`config.mk`:
```
export PLATFORM = asap7
export DESIGN_NAME = sipo_frame_rx_flat
export DESIGN_NICKNAME = d
export VERILOG_FILES = /design/src/rtl/sipo_frame_rx_if.sv /design/src/rtl/sipo_frame_rx.sv /design/src/flat_wrapper.sv
export SDC_FILE = /design/constraint.sdc
export NUM_CORES = 1
export LEC_CHECK = 0
export ABC_AREA = 1
export BUFFER_PORTS_ARGS = -buffer_cell BUFx2_ASAP7_75t_R
export CAP_MARGIN = 20
export CORE_MARGIN = 1
export CORE_UTILIZATION = 58
export CORNER = TC
export DETAILED_ROUTE_END_ITERATION = 10
export PLACE_DENSITY_LB_ADDON = 0.1
export SYNTH_ARGS = -nofsm -noshare
export SYNTH_HDL_FRONTEND = slang
export SYNTH_SLANG_ARGS = --single-unit
```
`constraint.sdc`:
```
# times in ps, capacitances in fF
create_clock -name i_clk -period 767 [get_ports i_clk]
set_input_delay 76.7 -clock i_clk [delete_from_list [all_inputs] [get_ports i_clk]]
set_output_delay 76.7 -clock i_clk [all_outputs]
set_load 2 [all_outputs]
```
`src/rtl/sipo_frame_rx_if.sv`:
```
// Beat-in / frame-out handshake bundle for sipo_frame_rx.
// The slave modport is the receiver's view; the master modport is the
// view of whatever sits around it (upstream source plus downstream sink).
interface sipo_frame_rx_if #(
    parameter int BIT   = 8,
    parameter int NDATA = 3
);
    // Upstream beat stream
    logic                          i_valid;
    logic                          o_ready;
    logic [BIT-1:0]                i_data;
    logic                          i_last;

    // Downstream frame stream; element 0 is the first beat of the frame
    logic                          o_valid;
    logic                          i_ready;
    logic [0:NDATA-1][BIT-1:0]     o_frame;

    // Malformed-frame reporting
    logic                          o_err;
    logic [7:0]                    o_err_cnt;

    modport slave (
        input  i_valid,
        input  i_data,
        input  i_last,
        input  i_ready,
        output o_ready,
        output o_valid,
        output o_frame,
        output o_err,
        output o_err_cnt
    );

    modport master (
        output i_valid,
        output i_data,
        output i_last,
        output i_ready,
        input  o_ready,
        input  o_valid,
        input  o_frame,
        input  o_err,
        input  o_err_cnt
    );
endinterface

```
`src/rtl/sipo_frame_rx.sv`:
```
// Serial-in parallel-out frame assembler.
// Packs exactly NDATA beats (the last one flagged by i_last) into a frame,
// offers it downstream, and drops/flags frames that end early or run long.
// While a frame is pending, upstream readiness mirrors downstream readiness
// so a new frame can start in the same cycle the old one leaves.
module sipo_frame_rx #(
    parameter int BIT   = 8,
    parameter int NDATA = 3
) (
    input  logic          i_clk,
    input  logic          i_rst,
    sipo_frame_rx_if.slave bus
);
    localparam int            CW       = (NDATA > 1) ? $clog2(NDATA) : 1;
    localparam logic [CW-1:0] LAST_IDX = CW'(NDATA - 1);

    typedef enum logic [1:0] {
        COLLECT = 2'd0,
        FULL    = 2'd1,
        DISCARD = 2'd2
    } state_t;

    state_t          state_reg;
    state_t          state_next;
    logic [CW-1:0]   cnt_reg;
    logic [CW-1:0]   cnt_next;
    logic [CW-1:0]   wr_slot;
    logic            wr_en;
    logic            err_reg;
    logic            err_next;
    logic [7:0]      err_cnt_reg;
    logic            ready;
    logic            accept;
    logic [BIT-1:0]  frame_reg [NDATA];

    // Upstream ready: held low during reset, and in FULL only when the
    // pending frame is leaving this cycle.
    always_comb begin
        ready = 1'b0;
        if (!i_rst) begin
            case (state_reg)
                COLLECT: ready = 1'b1;
                DISCARD: ready = 1'b1;
                FULL:    ready = bus.i_ready;
                default: ready = 1'b0;
            endcase
        end
    end

    assign accept = bus.i_valid && ready;

    // Next-state, beat counter, slot write enable and error pulse.
    // FULL with an incoming beat behaves like COLLECT starting at slot 0.
    always_comb begin
        state_next = state_reg;
        cnt_next   = cnt_reg;
        wr_en      = 1'b0;
        wr_slot    = cnt_reg;
        err_next   = 1'b0;
        case (state_reg)
            COLLECT, FULL: begin
                if (state_reg == FULL) begin
                    wr_slot = '0;
                    if (bus.i_ready) begin
                        state_next = COLLECT;
                    end
                end
                if (accept) begin
                    wr_en = 1'b1;
                    if (wr_slot == LAST_IDX) begin
                        // Slot NDATA-1 filled: i_last decides good vs. long
                        cnt_next   = '0;
                        state_next = bus.i_last ? FULL : DISCARD;
                        err_next   = !bus.i_last;
                    end else if (bus.i_last) begin
                        // Frame ended before all slots were filled
                        cnt_next   = '0;
                        state_next = COLLECT;
                        err_next   = 1'b1;
                    end else begin
                        cnt_next   = wr_slot + 1'b1;
                        state_next = COLLECT;
                    end
                end
            end
            DISCARD: begin
                // Swallow the tail of an over-long frame; it was already flagged
                if (accept && bus.i_last) begin
                    state_next = COLLECT;
                    cnt_next   = '0;
                end
            end
            default: begin
                state_next = COLLECT;
                cnt_next   = '0;
            end
        endcase
    end

    // State register, beat counter and registered error pulse.
    always_ff @(posedge i_clk) begin
        if (i_rst) begin
            state_reg <= COLLECT;
            cnt_reg   <= '0;
            err_reg   <= 1'b0;
        end else begin
            state_reg <= state_next;
            cnt_reg   <= cnt_next;
            err_reg   <= err_next;
        end
    end

    // Saturating count of malformed frames.
    always_ff @(posedge i_clk) begin
        if (i_rst) begin
            err_cnt_reg <= '0;
        end else if (err_next && (err_cnt_reg != 8'hFF)) begin
            err_cnt_reg <= err_cnt_reg + 8'd1;
        end
    end

    // One register per frame slot; a slot only changes when a beat lands in it,
    // so the pending frame is frozen while downstream stalls.
    for (genvar gi = 0; gi < NDATA; gi++) begin : g_slot
        // Capture the accepted beat when it targets this slot.
        always_ff @(posedge i_clk) begin
            if (i_rst) begin
                frame_reg[gi] <= '0;
            end else if (wr_en && (wr_slot == CW'(gi))) begin
                frame_reg[gi] <= bus.i_data;
            end
        end
    end

    // Present the slot registers as the packed output frame.
    always_comb begin
        bus.o_frame = '0;
        for (int i = 0; i < NDATA; i++) begin
            bus.o_frame[i] = frame_reg[i];
        end
    end

    assign bus.o_ready   = ready;
    assign bus.o_valid   = (state_reg == FULL);
    assign bus.o_err     = err_reg;
    assign bus.o_err_cnt = err_cnt_reg;

endmodule

```
`src/flat_wrapper.sv`:
```
// flat-port wrapper written by rule: the top's interface ports become plain ports
module sipo_frame_rx_flat 
#(
    parameter int BIT   = 8,
    parameter int NDATA = 3
)
  (i_clk, i_rst, bus_i_valid, bus_i_data, bus_i_last, bus_i_ready, bus_o_ready, bus_o_valid, bus_o_frame, bus_o_err, bus_o_err_cnt);
  sipo_frame_rx_if #(.BIT(BIT), .NDATA(NDATA)) bus_i ();
  input  logic i_clk;
  input  logic i_rst;
  input wire logic [$bits(bus_i.i_valid)-1:0] bus_i_valid;
  input wire logic [$bits(bus_i.i_data)-1:0] bus_i_data;
  input wire logic [$bits(bus_i.i_last)-1:0] bus_i_last;
  input wire logic [$bits(bus_i.i_ready)-1:0] bus_i_ready;
  output wire logic [$bits(bus_i.o_ready)-1:0] bus_o_ready;
  output wire logic [$bits(bus_i.o_valid)-1:0] bus_o_valid;
  output wire logic [$bits(bus_i.o_frame)-1:0] bus_o_frame;
  output wire logic [$bits(bus_i.o_err)-1:0] bus_o_err;
  output wire logic [$bits(bus_i.o_err_cnt)-1:0] bus_o_err_cnt;
  assign bus_i.i_valid = bus_i_valid;
  assign bus_i.i_data = bus_i_data;
  assign bus_i.i_last = bus_i_last;
  assign bus_i.i_ready = bus_i_ready;
  assign bus_o_ready = bus_i.o_ready;
  assign bus_o_valid = bus_i.o_valid;
  assign bus_o_frame = bus_i.o_frame;
  assign bus_o_err = bus_i.o_err;
  assign bus_o_err_cnt = bus_i.o_err_cnt;
  sipo_frame_rx #(.BIT(BIT), .NDATA(NDATA)) u_core (.i_clk(i_clk), .i_rst(i_rst), .bus(bus_i));
endmodule
```
==> results_dict.tcl <==
set metrics [dict create \
    status "complete, no violations" \
    crit_type "register to register" \
    slowest_delay_ps 90 \
    wirelength_um 454 \
    synthAdderAreaFrac 0 \
    synth-seq-cells 37 \
    die_h_um 8.68 \
    largest_register_ffs 24 \
    crit_chain "NAND2x2 -> AOI21x1 -> NAND2x2 -> NOR2x2 -> NAND2x2 -> NAND2x2 -> OAI22x1" \
    critPathLaunchType "register" \
    synth_nets 203 \
    slew_headroom 0.729 \
    arrival_ps 345 \
    ys_seq_area_frac 0.417 \
    path_common_cell "NAND2x2" \
    dr_wl_m4_um 40 \
    synth_cell_types 25 \
    cp_slowest_cell "DFFHQNx1" \
    ant_nets 0 \
    cts_resized 0 \
    rsz0062_at_grt "no" \
    numCtsBuffers 5 \
    clk_pin_slew_worst_paths_ps 36 \
    firstDrtPassIters 3 \
    tightest_slew_ps 86.6 \
    highest_layer "M5" \
    gp_congestion 0.529 \
    yosys_warnings 1 \
    synth-xor-area-share 0.0310 \
    drc_errors 0 \
    synth_compound_area_frac 0.268 \
    dieArea_um2 75.4 \
    worstHoldPathType "primary input to register" \
    drt_iter0_markers 16 \
    setup_viol 0 \
    vias 1697 \
    overflow 0 \
    dp_hpwl_um 376 \
    syn_area_um2 25.9 \
    clkLatencyLatePin_ps 53 \
    cp-end-kind "register" \
    grt_pass1_vias 1706 \
    p_per_area_nw_per_um2 3640 \
    ir_drop_mv 1.11 \
    hold_violations 0 \
    die_w_um 8.68 \
    cts.sinks 37 \
    diodes 0 \
    viasPerCell 5.85 \
    fin_crit_ps 307 \
    wl_m3_um 229 \
    grt_use_total 0.0783 \
    nNetsFinal 254 \
    port_buffers 47 \
    clock_skew_ps 4.86 \
    crit_required_ps 805 \
    drv_cap 0 \
    start_util 0.602 \
    drt-m2-wl_um 162 \
    grt_pass1_wl_um 754 \
    core_um2 43.0 \
    syn_inst 190 \
    synth_comb_area_leader "compound AO/OA/AOI/OAI gates" \
    rows 24 \
    max_freq_mhz 3260 \
    io_pins 48 \
    wl_per_cell_um 1.57 \
    fin_setup_tns_ps 0 \
    root_buffer "BUFx2" \
    synth.avg_cell_area_um2 0.136 \
    cts_max_path_buffers 2 \
    cts_tree "done" \
    p_total_w 0.000114 \
    power.leakage_nw 27.5 \
    post_route_cells_drive_above_1_share 0.343 \
    yosys.area_share.simple 0.183 \
    min_period_over_period 0.400 \
    area_delta_synth_final_pct 21.3 \
    cts_hold_buffers 0 \
    grt_max_degree 13 \
    crit_fanout 10 \
    finalMaxSlewViolations 0 \
    cts_htree_levels 2 \
    postCtsSetupRepairBufs 0 \
]
[layout by cell type, fill, tap and decap left out, drive strengths merged]
master   n
OAI22   24
OA21     2
NOR3     2
AO21     1
NAND3    3
DFFHQN  37
XOR2     5
INV     51
OR4      1
BUF     54
OA211    1
OAI21   11
NAND2   21
AND2     1
AO32     1
NOR2    11
AND3     2
AOI21   14
[per-layer routing]
metal	GRT usage	vias to the layer above
M1	-	707
M2	0.154	877
M3	0.163	86
M4	0.0308	27
M5	0.0334	0
M6	0	0
M7	0	-
[critical path: cells and delay by family (launching register included)]
family | cells | cell delay (ps)
AND/OR/NAND/NOR | 5 | 160
flip-flops | 1 | 90
AO/OA/AOI/OAI | 2 | 37
[power breakdown]
part	internal, W	switching [W]
combinational	0.00000433	0.00000810
sequential	0.0000586	0.00000134
clock	0.0000224	0.0000196
[synth_stat cells]
library cell	n	area share
INVx1	43	0.073
DFFHQNx1	37	0.42
OAI22x1	24	0.14
AOI21x1	14	0.063
NAND2x1	12	0.041
OAI21x1	11	0.050
NAND2x2	9	0.051
NOR2x1	9	0.030
INVx2	5	0.011
XOR2x2	5	0.031
NAND3x1	3	0.019
AND3x1	2	0.0068
BUFx2	2	0.0056
NOR2x2	2	0.011
OA21x2	2	0.0079
AND2x2	1	0.0034
AO21x1	1	0.0034
AO32x1	1	0.0045
BUFx6f	1	0.0056
INVx3	1	0.0028
INVx4	1	0.0034
NOR3x1	1	0.0062
NOR3x2	1	0.011
OA211x2	1	0.0045
OR4x1	1	0.0039
[logic make-up (layout without fill, tap and decap cells)]
logic type	after synthesis	in the layout
AO/OA/AOI/OAI	54	54
XOR/XNOR	5	5
buffers and inverters	53	105
flip-flops	37	37
AND/OR/NAND/NOR	41	41
[worst paths after layout]
path / from / cells after the start / endpoint / slack, ps
worst max-delay path: u_core.state_reg[1] / 7 / u_core.frame_reg[2][4] / 460
worst min-delay path: bus_i_data[0] / 3 / u_core.frame_reg[0][0] / 48
worst max register to register: u_core.state_reg[1] / 7 / u_core.frame_reg[2][4] / 460
worst min register to register: u_core.frame_reg[2][3] / 1 / u_core.frame_reg[2][3] / 50
[cell type report]
cell class	instances	area, um2
inverters	50	2.33
repair buffers	47	3.43
flip-flops and latches	37	10.8
fillers	212	11.6
clock inverters	1	0.0729
clock buffers	7	0.919
multi-input cells	100	12.5
well taps	48	1.40
[per-stage QoR]
step	worst slack, ps	util	cells	hold slack (ps)	cell area [um2]
floorplan	498	-	190	50.0	25.9
global placement	442	0.707	282	51.0	30.4
detailed placement	438	0.707	282	51.6	30.4
CTS	459	0.730	290	47.4	31.4
global route	447	0.730	290	45.1	31.4
finish	460	0.730	290	48.3	31.4
(Power assumes the default switching activity.)
